### src/rtl/revenantx86_tinytpu.sv
// 2x2 signed int8 matrix-multiply accelerator (C = A x W) behind the TinyTapeout byte port.
// Define TINYTPU_RELU_EN to clamp each saturated result to max(C,0).
module revenantx86_tinytpu (
  input  logic       clk,
  input  logic       rst_n,
  input  logic       ena,
  input  logic [7:0] ui_in,
  input  logic [7:0] uio_in,
  output logic [7:0] uio_out,
  output logic [7:0] uio_oe,
  output logic [7:0] uo_out
);

  typedef enum logic [1:0] {S_IDLE = 2'd0, S_RUN = 2'd1, S_DONE = 2'd2} state_t;

  state_t            state_q, state_d;
  logic signed [7:0] w_q [4];
  logic signed [7:0] a_q [4];
  logic [15:0]       c_all [4];
  logic [3:0]        ovf;
  logic [1:0]        wptr_q, aptr_q;
  logic [2:0]        rptr_q, cnt_q;
  logic              sat_q;
  logic [7:0]        uo_q;

  logic       strobe, running, accept, step, fin;
  logic       do_clear, do_lw, do_la, do_cmp, do_rd;
  logic [2:0] code;
  logic       unused_hi;

  function automatic logic [15:0] sat16(input logic signed [16:0] v);
    if (v[16] != v[15]) return v[16] ? 16'h8000 : 16'h7FFF;
    return v[15:0];
  endfunction

  function automatic logic [15:0] relu16(input logic [15:0] v);
`ifdef TINYTPU_RELU_EN
    return v[15] ? 16'h0000 : v;
`else
    return v;
`endif
  endfunction

  assign unused_hi = ^uio_in[7:4];
  assign code      = uio_in[2:0];
  assign strobe    = ena & uio_in[3];
  assign running   = (state_q == S_RUN);
  assign accept    = strobe & ~running;
  assign do_clear  = strobe && (code == 3'd5);
  assign do_lw     = accept && (code == 3'd1);
  assign do_la     = accept && (code == 3'd2);
  assign do_cmp    = accept && (code == 3'd3);
  assign do_rd     = accept && (code == 3'd4);
  // Four feed steps (cnt 0..3) followed by one saturate/write-back step (cnt 4).
  assign step      = ena && running && !cnt_q[2] && !do_clear;
  assign fin       = ena && running && (cnt_q == 3'd4) && !do_clear;

  always_comb begin
    state_d = state_q;
    case (state_q)
      S_IDLE:  if (do_cmp) state_d = S_RUN;
      S_RUN:   if (fin) state_d = S_DONE;
      S_DONE: begin
        if (do_cmp)             state_d = S_RUN;
        else if (do_lw || do_la) state_d = S_IDLE;
      end
      default: state_d = S_IDLE;
    endcase
    if (do_clear) state_d = S_IDLE;
  end

  always_ff @(posedge clk or negedge rst_n) begin
    if (!rst_n) begin
      state_q <= S_IDLE;
      wptr_q  <= '0;
      aptr_q  <= '0;
      rptr_q  <= '0;
      cnt_q   <= '0;
      sat_q   <= 1'b0;
      uo_q    <= '0;
      for (int k = 0; k < 4; k++) begin
        w_q[k] <= '0;
        a_q[k] <= '0;
      end
    end else begin
      state_q <= state_d;
      if (do_clear) begin
        wptr_q <= '0;
        aptr_q <= '0;
        rptr_q <= '0;
        sat_q  <= 1'b0;
        uo_q   <= '0;
      end else begin
        if (do_lw) begin
          w_q[wptr_q] <= ui_in;
          wptr_q      <= wptr_q + 2'd1;
        end
        if (do_la) begin
          a_q[aptr_q] <= ui_in;
          aptr_q      <= aptr_q + 2'd1;
        end
        if (do_cmp) begin
          rptr_q <= '0;
          sat_q  <= 1'b0;
          cnt_q  <= '0;
        end else if (step) begin
          cnt_q <= cnt_q + 3'd1;
        end
        if (fin) sat_q <= |ovf;
        if (do_rd) begin
          uo_q   <= rptr_q[0] ? c_all[rptr_q[2:1]][15:8] : c_all[rptr_q[2:1]][7:0];
          rptr_q <= rptr_q + 3'd1;
        end
      end
    end
  end

  // MAC cell (ROW,COL) sees k = cnt - (ROW+COL): the skew staggers the operand wavefront.
  for (genvar g = 0; g < 4; g++) begin : g_mac
    localparam int ROW = g / 2;
    localparam int COL = g % 2;
    localparam logic [2:0] SKEW = 3'(ROW + COL);

    logic [2:0]         kidx;
    logic               ksel, feed;
    logic signed [7:0]  op_a, op_w;
    logic signed [15:0] prod;
    logic signed [16:0] acc_q;
    logic [15:0]        c_q;

    assign kidx = cnt_q - SKEW;
    assign ksel = kidx[0];
    assign feed = step && (kidx < 3'd2);
    assign op_a = ksel ? a_q[2*ROW+1] : a_q[2*ROW];
    assign op_w = ksel ? w_q[2+COL]   : w_q[COL];
    assign prod = op_a * op_w;

    always_ff @(posedge clk or negedge rst_n) begin
      if (!rst_n) begin
        acc_q <= '0;
        c_q   <= '0;
      end else if (do_clear) begin
        acc_q <= '0;
        c_q   <= '0;
      end else if (do_cmp) begin
        acc_q <= '0;
      end else if (feed) begin
        acc_q <= acc_q + 17'(prod);
      end else if (fin) begin
        c_q <= relu16(sat16(acc_q));
      end
    end

    assign ovf[g]   = acc_q[16] ^ acc_q[15];
    assign c_all[g] = c_q;
  end

  assign uo_out  = uo_q;
  assign uio_oe  = 8'hF0;
  assign uio_out = {1'b0, sat_q, (state_q == S_DONE), (running && (cnt_q != 3'd0)), 4'b0000};

endmodule

### config.mk
export PLATFORM = asap7
export DESIGN_NAME = revenantx86_tinytpu
export DESIGN_NICKNAME = d
export VERILOG_FILES = /design/src/rtl/revenantx86_tinytpu.sv
export SDC_FILE = /design/constraint.sdc
export NUM_CORES = 1
export LEC_CHECK = 0
export ABC_AREA = 1
export BUFFER_PORTS_ARGS = -buffer_cell BUFx4_ASAP7_75t_R
export CORE_UTILIZATION = 65
export CORNER = TC
export DETAILED_ROUTE_END_ITERATION = 8
export PLACE_DENSITY_LB_ADDON = 0.3
export SYNTH_ARGS = -nofsm -noshare
export SYNTH_HDL_FRONTEND = slang
export SYNTH_SLANG_ARGS = --single-unit
### constraint.sdc
# times in ps, capacitances in fF
create_clock -name clk -period 1250 [get_ports clk]
set_input_delay 250 -clock clk [delete_from_list [all_inputs] [get_ports clk]]
set_output_delay 250 -clock clk [all_outputs]
set_load 2 [all_outputs]
==> metrics, run 1 <==
H-tree Lvls 1; Netlist cell types 42; core area 518 um^2; CP arrival 1046 ps; Initial Utilization 65.8%; final hold violations 0; Post-CTS Resized 0; Routed Antenna Nets 0; IO Count 43; All-Layer GR Usage 13.7%; CTS sink count 217; first-pass GRT wire length 11100 um; TritonCTS buffer count 15; routed via count 23300; 1st-pass router iterations 4; hold wc startpoint g_mac[2].c_q[3]$_DFFE_PN0P_; Die Y 24.9 um; Synth Instances 2851; WL M4 949 um; Primary FF master, synth DFFASRHQNx1; sequential element share of the synthesized area 24.1%; fillers 2697; final WL 6850 um; RR Startpoint cnt_q[0]$_DFFE_PN0P_; Post-CTS Setup Repair Bufs 0; async set-or-reset flop fraction in the synthesized netlist 100%; most frequent CP cell FAx1; wire length on M3 3550 um; worst-margin pin slew 325 ps; crit path cell chain BUFx6f -> NAND2x1 -> OAI21x1 -> INVx1 -> NOR2x1 -> FAx1 -> INVx1 -> FAx1 -> INVx1 -> FAx1 -> INVx1 -> FAx1 -> FAx1 -> FAx1 -> OR3x1 -> NAND2x1 -> AO21x1 -> AO21x1 -> OAI22x1; status complete, but fails checks; Worst path top cell family by delay adder cells; WP buf/inv 5; Final nets 3271; clock-pin slew on the worst setup and hold paths 19 ps; Syn Area/Cell 0.120 um^2; maximum root-to-sink buffer count 3; Via density 7.32; # port buffers 25; Clock Tree Root BUFx8; CTS tree built; failing checks slew limit; share of post-route cells with drive strength above 1 17.0%; Final Skew 7.37 ps; CP Data Required Time 1307 ps; synthesized area 341 um^2; CP Capture Type flop; Maximum Capacitance Violations 0; Seq cells post-synth 217; fin crit period 989 ps; Setup TNS 0 ps; final period utilization 79.1%; crit-path max cell delay 148 ps; row cnt 84; routability cong. 0.615; Worst setup SP type flop; DRT M2 WL 2270 um; WL per Instance 2.15 um; hpwl dp 5690 um; vias in the first global route 21600; antenna fix cells 0; hold_buf cts 0; CP Launch Point cnt_q[0]$_DFFE_PN0P_; critical-path maximum fanout 45; grt total ovfl 0; Iter 0 DRT Violations 674; Slew headroom -1.51%; setup violators final 0; Ys Warns 1; WHS 56.7 ps; die area 620 um^2; Max stage delay cell, worst path DFFASRHQNx1; Clk Latency, worst-skew pair 84 ps; critical path class reg -> reg; RSZ-0062 raised after global routing no; Max Freq 1010 MHz; largest net degree at the start of global routing 122; Die Width 24.9 um; DRC errors left 0; worst min path class reg -> reg; Slew Limit Fails 21; Area growth syn-to-layout 4.07%
-- registers in the layout, summed over array words and instances, names as in the netlist, 2 cells and up --
register and cells:
wptr_q 2, aptr_q 2, g_mac.c_q 64, state_q 2, uo_out 8, w_q 32
cnt_q 3, rptr_q 3, a_q 32, g_mac.acc_q 68
-- worst reg2reg max path, stage by stage (launching register included) --
cell,delay [ps]
DFFASRHQNx1,148
BUFx6f,77
NAND2x1,49
OAI21x1,29
INVx1,50
NOR2x1,33
FAx1,47
INVx1,22
FAx1,46
INVx1,20
FAx1,42
INVx1,20
FAx1,68
FAx1,113
FAx1,78
OR3x1,33
NAND2x1,17
AO21x1,31
AO21x1,26
OAI22x1,12
-- cells by family after synthesis --
family	synth area share, %
other	0.0257
adders and majority gates	14.9
AOI/OAI and AO/OA	18.6
and+or+nand+nor	21.1
buffers and inverters	11.4
xor gates and xnor gates	9.82
DFF	24.1
-- final cells by class --
type                    instances  area, um^2  share of cell area [%]
clock buffers                  18        4.69                    1.32
clock inverters                 6       0.816                   0.230
inverters                     653        28.9                    8.14
multi-input cells            1861         220                    61.9
flip-flops and latches        217        82.3                    23.2
well taps                     168        4.90                    1.38
tie cells                     230        10.1                    2.84
repair buffers                 33        3.47                   0.978
-- routing by layer --
layer | vias up | share of wire (%) | global-route usage, %
M7 | - | 0 | 0
M6 | 0 | 0 | 0
M5 | 0 | 1.3 | 1.20
M4 | 62 | 14 | 2.38
M3 | 1747 | 52 | 29.0
M2 | 13200 | 33 | 34.0
M1 | 8292 | - | -
-- metrics by stage --
stage	instances	utilization, %	setup slack (ps)	cell area (um^2)
after CTS	3186	68.5	276	355
after floorplan	3079	-	352	351
after global placement	3162	67.4	297	349
final	3186	68.5	261	355
after detailed placement	3162	67.4	274	349
after global routing	3186	68.5	215	355
-- cell usage in the layout (no fill, tap or decap), drive strengths merged, types with 18 or more instances in the layout --
cell | synthesis | routed
OA211 | 18 | 18
AO22 | 44 | 44
TIEHI | 1 | 221
DFFASRHQN | 217 | 217
OAI22 | 19 | 19
INV | 653 | 658
AOI21 | 27 | 27
AO32 | 56 | 56
AO21 | 257 | 257
OA21 | 71 | 71
OAI21 | 105 | 105
OR2 | 18 | 18
FA | 241 | 241
BUF | 118 | 51
AND3 | 42 | 42
NOR2 | 301 | 301
NAND2 | 292 | 292
XNOR2 | 24 | 24
XOR2 | 184 | 184
OR3 | 20 | 20
AND2 | 103 | 103
-- final timing paths --
kind	slack, ps	end	cells after the start
hold reg to reg	57	g_mac[2].c_q[3]$_DFFE_PN0P_	1
hold / removal	57	g_mac[2].c_q[3]$_DFFE_PN0P_	1
setup reg to reg	261	g_mac[1].acc_q[14]$_DFFE_PN0P_	19
min in group asynchronous	172	g_mac[0].acc_q[14]$_DFFE_PN0P_	1
setup / recovery	261	g_mac[1].acc_q[14]$_DFFE_PN0P_	19
max in group asynchronous	837	w_q[21]$_DFFE_PN0P_	2
-- synthesized netlist by cell type, types with 19 or more instances --
cell type,instances,area [um^2]
INVx1,637,27.9
DFFASRHQNx1,217,82.3
AO21x1,257,22.5
OAI21x1,105,12.2
AND2x2,103,9.01
FAx1,241,49.2
AND3x1,42,3.67
AO22x1,44,5.77
OA21x2,71,7.25
NAND2x1,276,24.1
NOR2x1,298,26.1
XNOR2x2,22,3.53
OAI22x1,19,2.77
XOR2x2,178,28.5
OR3x1,20,1.75
BUFx2,99,7.22
AO32x1,56,6.53
AOI21x1,27,3.15
Power of run 1 is not shown: default switching activity piles up to over one toggle a cycle in this logic, so the estimate is an artifact.
==> run 2: changes to the inputs <==
==> constraint.sdc (replaced) <==
# times in ps, capacitances in fF
create_clock -name clk -period 970 [get_ports clk]
set_input_delay 194 -clock clk [delete_from_list [all_inputs] [get_ports clk]]
set_output_delay 194 -clock clk [all_outputs]
set_load 2 [all_outputs]
==> run 2 against run 1 <==
Effect of this change:
- the flow now finishes without violations
- design area up 0.40%
- hold slack worse by 0.42 ps
- register-to-register slack worse by 200 ps
- sequential share of layout area down 0.093 points
- clock-buffer cell count up 3
==> metrics, run 2 (synthesized netlist as in run 1, its figures left out) <==
Worst setup SP type flop (unchanged); grt total ovfl 0 (unchanged); final WL 6830 um (was 6850 um); Die Y 24.9 um (unchanged); 1st-pass router iterations 6 (was 4); DRC errors left 0 (unchanged); placed inst area 349 um^2 (about the same); R2R depth 20 (was 19); TritonCTS buffer count 15 (unchanged); critical-path maximum fanout 46 (was 45); Final Skew 7.74 ps (was 7.37 ps); Die Width 24.9 um (unchanged); maximum root-to-sink buffer count 3 (unchanged); worst hold path cell count 1 (unchanged); WL per Instance 2.14 um (was 2.15 um); worst-margin pin slew 244 ps (was 325 ps); fin crit period 912 ps (was 989 ps); most frequent cells in the layout INVx1, NOR2x1, NAND2x1 (unchanged); die area 620 um^2 (unchanged); largest net degree at the start of global routing 114 (was 122); Top reg by flops g_mac.acc_q (unchanged); # port buffers 25 (unchanged); routed via count 23100 (was 23300); Max Freq 1100 MHz (was 1010 MHz); Iter 0 DRT Violations 684 (was 674); status complete, no violations (was complete, but fails checks); Top Registers g_mac.acc_q (68), g_mac.c_q (64) (unchanged); share of post-route cells with drive strength above 1 17.1% (was 17.0%); Slew Limit Fails 0 (was 21); Post-CTS Setup Repair Bufs 0 (unchanged); Largest register FFs 68 (unchanged); Slew headroom 23.8% (was -1.51%); row cnt 84 (unchanged); commonest non-fill, non-tap cell in the layout INVx1 (unchanged); Via density 7.25 (was 7.32); clock-pin slew on the worst setup and hold paths 16 ps (was 19 ps); CP Capture Type flop (unchanged); routability cong. 0.628 (was 0.615); hpwl dp 5680 um (was 5690 um); hold_buf cts 0 (unchanged); antenna fix cells 0 (unchanged); IO Count 43 (unchanged); Maximum Capacitance Violations 0 (unchanged); Setup TNS 0 ps (unchanged); RSZ-0062 raised after global routing no (unchanged); Final nets 3273 (was 3271); core area 518 um^2 (unchanged); H-tree Lvls 1 (unchanged); design area 356 um^2 (was 355 um^2); Post-CTS Resized 0 (unchanged); fillers 2640 (was 2697); Initial Utilization 65.8% (unchanged); footprint of the multi-input gates 220 um^2 (unchanged); worst min path class reg -> reg (unchanged); critical path class reg -> reg (unchanged); final period utilization 94.0% (was 79.1%); register area 82.3 um^2 (unchanged); CP Data Required Time 1029 ps (was 1307 ps); final hold violations 0 (unchanged); CTS sink count 217 (unchanged); Clock Tree Root BUFx8 (unchanged); first-pass GRT wire length 11000 um (was 11100 um); Clk Latency, worst-skew pair 86 ps (was 84 ps); Routed Antenna Nets 0 (unchanged); vias in the first global route 21700 (was 21600); All-Layer GR Usage 13.6% (was 13.7%); WHS 56.3 ps (was 56.7 ps); Area growth syn-to-layout 4.49% (was 4.07%); CP arrival 971 ps (was 1046 ps); setup violators final 0 (unchanged); CTS tree built (unchanged)
## run 2: changes by cell type in the layout (fill, tap and decap cells not counted), moves of 2 or more
cell	before	now
INVx4	4	2
BUFx10	0	3
BUFx2	2	0
BUFx6f	4	6
CKINVDCx6p67	0	3
BUFx8	4	6
INVx6	2	0
## run 2: metal layers
layer	up-vias	global-route usage, %	routed length, um
M1	8302	-	-
M2	13000	32.9	2170
M3	1707	29.1	3570
M4	57	3.10	1000
M5	2	1.06	76
M6	0	0	6
M7	-	0	0
## run 2: path summary, 6_finish.rpt
check / from / to / slack [ps]
hold reg to reg: g_mac[2].c_q[3]$_DFFE_PN0P_ / g_mac[2].c_q[3]$_DFFE_PN0P_ / 56
hold / removal: g_mac[2].c_q[3]$_DFFE_PN0P_ / g_mac[2].c_q[3]$_DFFE_PN0P_ / 56
setup / recovery: cnt_q[0]$_DFFE_PN0P_ / g_mac[1].acc_q[14]$_DFFE_PN0P_ / 58
min in group asynchronous: rst_n / g_mac[0].c_q[10]$_DFFE_PN0P_ / 122
max in group asynchronous: rst_n / w_q[11]$_DFFE_PN0P_ / 631
setup reg to reg: cnt_q[0]$_DFFE_PN0P_ / g_mac[1].acc_q[14]$_DFFE_PN0P_ / 58
## run 2: cell type report
class | count | area share, %
clock buffer | 21 | 1.55
clock inverter | 4 | 0.319
inverter | 653 | 8.11
multi-input combinational | 1861 | 61.7
sequential | 217 | 23.1
tap | 168 | 1.38
tie | 230 | 2.83
timing repair buffer | 35 | 1.06
## run 2: per-stage QoR
| step | utilization [%] | worst slack (ps) | instances |
|---|---|---|---|
| after detailed placement | 67.4 | 77.4 | 3164 |
| after CTS | 68.7 | 71.6 | 3189 |
| after global placement | 67.4 | 86.9 | 3164 |
| after floorplan | - | 71.8 | 3079 |
| after global routing | 68.7 | 16.7 | 3189 |
| final | 68.7 | 57.9 | 3189 |
## run 2: worst max-delay path: stages (launching register included)
cell	delay, ps
DFFASRHQNx1	68
BUFx6f	32
BUFx6f	36
NAND2x1	37
OAI21x1	29
INVx1	49
NOR2x1	31
FAx1	47
INVx1	23
FAx1	43
INVx1	20
FAx1	43
INVx1	20
FAx1	69
FAx1	112
FAx1	78
OR3x1	34
NAND2x1	18
AO21x1	30
AO21x1	26
OAI22x1	12
Power of run 2 is left out for the same reason.
==> run 3: changes to the inputs <==
--- a/config.mk
+++ b/config.mk
@@ -9,8 +9,9 @@
 export BUFFER_PORTS_ARGS = -buffer_cell BUFx4_ASAP7_75t_R
 export CORE_UTILIZATION = 65
 export CORNER = TC
+export CTS_CLUSTER_SIZE = 12
 export DETAILED_ROUTE_END_ITERATION = 8
-export PLACE_DENSITY_LB_ADDON = 0.3
+export PLACE_DENSITY = 0.84
 export SYNTH_ARGS = -nofsm -noshare
 export SYNTH_HDL_FRONTEND = slang
 export SYNTH_SLANG_ARGS = --single-unit
==> run 3 against run 2 <==
Effect of this change:
- first-iteration DRC count decreased by 4.2%
- cell count about the same
- die area unchanged
- register-to-register slack got worse by 6 ps
- wire length increased by 0.82%
- highest routed layer unchanged
==> metrics, run 3 (synthesized netlist as in run 1, its figures left out) <==
Top reg by flops g_mac.acc_q (unchanged); 1st-pass router iterations 4 (was 6); Critical R2R Capture g_mac[1].acc_q[14]$_DFFE_PN0P_ (unchanged); first-pass GRT wire length 11100 um (was 11000 um); Via density 7.31 (was 7.25); routed via count 23300 (was 23100); worst min path class reg -> reg (unchanged); fillers 2571 (was 2640); Initial Utilization 65.8% (unchanged); Finished Layout Cells 3190 (was 3189); final WL 6880 um (was 6830 um); critical path class reg -> reg (unchanged); antenna fix cells 0 (unchanged); hold_buf cts 0 (unchanged); final hold violations 0 (unchanged); RSZ-0062 raised after global routing no (unchanged); footprint of the multi-input gates 220 um^2 (unchanged); Max stage delay cell, worst path FAx1 (unchanged); CP Capture Type flop (unchanged); Post-CTS Setup Repair Bufs 0 (unchanged); IO Count 43 (unchanged); Die Y 24.9 um (unchanged); R2R depth 20 (unchanged); placed inst area 349 um^2 (about the same); Slew headroom 23.5% (was 23.8%); final period utilization 94.6% (was 94.0%); grt total ovfl 0 (unchanged); vias in the first global route 21600 (was 21700); Routed Antenna Nets 0 (unchanged); share of post-route cells with drive strength above 1 17.1% (about the same); CTS sink count 217 (unchanged); CTS tree built (unchanged); Setup TNS 0 ps (unchanged); core area 518 um^2 (unchanged); hpwl dp 5710 um (was 5680 um); critical-path maximum fanout 49 (was 46); RR Startpoint cnt_q[0]$_DFFE_PN0P_ (unchanged); most frequent cells in the layout INVx1, NOR2x1, NAND2x1 (unchanged); CP Capture Point g_mac[1].acc_q[14]$_DFFE_PN0P_ (unchanged); maximum root-to-sink buffer count 3 (unchanged); register area 82.3 um^2 (unchanged); WP buf/inv 6 (unchanged); WL per Instance 2.16 um (was 2.14 um); Final Skew 8.73 ps (was 7.74 ps); fin crit period 918 ps (was 912 ps); CP Data Required Time 1033 ps (was 1029 ps); # port buffers 25 (unchanged); routability cong. 0.623 (was 0.628); Top Registers g_mac.acc_q (68), g_mac.c_q (64) (unchanged); Largest register FFs 68 (unchanged); flop-to-flop setup slack 52 ps (was 58 ps); Placed Cells 3165 (was 3164); Clock Tree Root BUFx8 (unchanged); worst-margin pin slew 245 ps (was 244 ps); CP arrival 981 ps (was 971 ps); CP Launch Point cnt_q[0]$_DFFE_PN0P_ (unchanged); clock-pin slew on the worst setup and hold paths 12 ps (was 16 ps); TritonCTS buffer count 22 (was 15); Iter 0 DRT Violations 655 (was 684); Crit path depth 20 (unchanged); H-tree Lvls 1 (unchanged); Die Width 24.9 um (unchanged); Worst path top cell family by delay adder cells (unchanged); Maximum Capacitance Violations 0 (unchanged); most frequent CP cell FAx1 (unchanged); setup violators final 0 (unchanged); Worst setup SP type flop (unchanged); Max Freq 1090 MHz (was 1100 MHz); die area 620 um^2 (unchanged); Area growth syn-to-layout 4.65% (was 4.49%); status complete, no violations (unchanged); commonest non-fill, non-tap cell in the layout INVx1 (unchanged); crit-path max cell delay 111 ps (was 112 ps); DRC errors left 0 (unchanged); Clk Latency, worst-skew pair 93 ps (was 86 ps); Final nets 3281 (was 3273); design area 357 um^2 (was 356 um^2); All-Layer GR Usage 13.7% (was 13.6%); Post-CTS Resized 0 (unchanged); Slew Limit Fails 0 (unchanged); largest net degree at the start of global routing 96 (was 114); crit path cell chain BUFx6f -> BUFx6f -> NAND2x1 -> OAI21x1 -> INVx1 -> NOR2x1 -> FAx1 -> INVx1 -> FAx1 -> INVx1 -> FAx1 -> INVx1 -> FAx1 -> FAx1 -> FAx1 -> OR3x1 -> NAND2x1 -> AO21x1 -> AO21x1 -> OAI22x1 (unchanged); row cnt 84 (unchanged)
[run 3: per-stage QoR]
step | utilization (%) | setup WS, ps | hold slack, ps
floorplan | - | 71.8 | 53.8
global placement | 67.5 | 96.3 | 56.2
detailed placement | 67.5 | 74.0 | 57.3
CTS | 68.8 | 71.9 | 57.0
global route | 68.8 | 4.27 | 58.6
finish | 68.8 | 52.0 | 57.1
[run 3: final cells by class]
class,instances,area share (%)
Multi-Input combinational cell,1861,61.6
Sequential cell,217,23.1
Inverter,653,8.10
Tie cell,230,2.82
Clock buffer,24,1.97
Tap cell,168,1.37
Timing Repair Buffer,36,1.06
Clock inverter,1,0.0409
[run 3: routing by layer]
layer  vias to the layer above  track usage [%]  wire length, um
M1                        8307                -                -
M2                       13100             32.4             2140
M3                        1818             29.6             3620
M4                          87             3.40             1020
M5                           4             1.44              101
M6                           0                0                2
M7                           -                0                0
[run 3: worst min-delay path by stage]
| stage | startpoint | end | slack [ps] | depth (start not counted) |
|---|---|---|---|---|
| CTS | g_mac[2].c_q[3]$_DFFE_PN0P_ | g_mac[2].c_q[3]$_DFFE_PN0P_ | 57 | 1 |
| global route | g_mac[2].c_q[0]$_DFFE_PN0P_ | g_mac[2].c_q[0]$_DFFE_PN0P_ | 59 | 1 |
| floorplan | g_mac[2].c_q[0]$_DFFE_PN0P_ | g_mac[2].c_q[0]$_DFFE_PN0P_ | 54 | 1 |
| detailed placement | g_mac[2].c_q[3]$_DFFE_PN0P_ | g_mac[2].c_q[3]$_DFFE_PN0P_ | 57 | 1 |
| global placement | g_mac[2].c_q[3]$_DFFE_PN0P_ | g_mac[2].c_q[3]$_DFFE_PN0P_ | 56 | 1 |
| finish | g_mac[2].c_q[8]$_DFFE_PN0P_ | g_mac[2].c_q[8]$_DFFE_PN0P_ | 57 | 1 |
Power of run 3 is left out for the same reason.
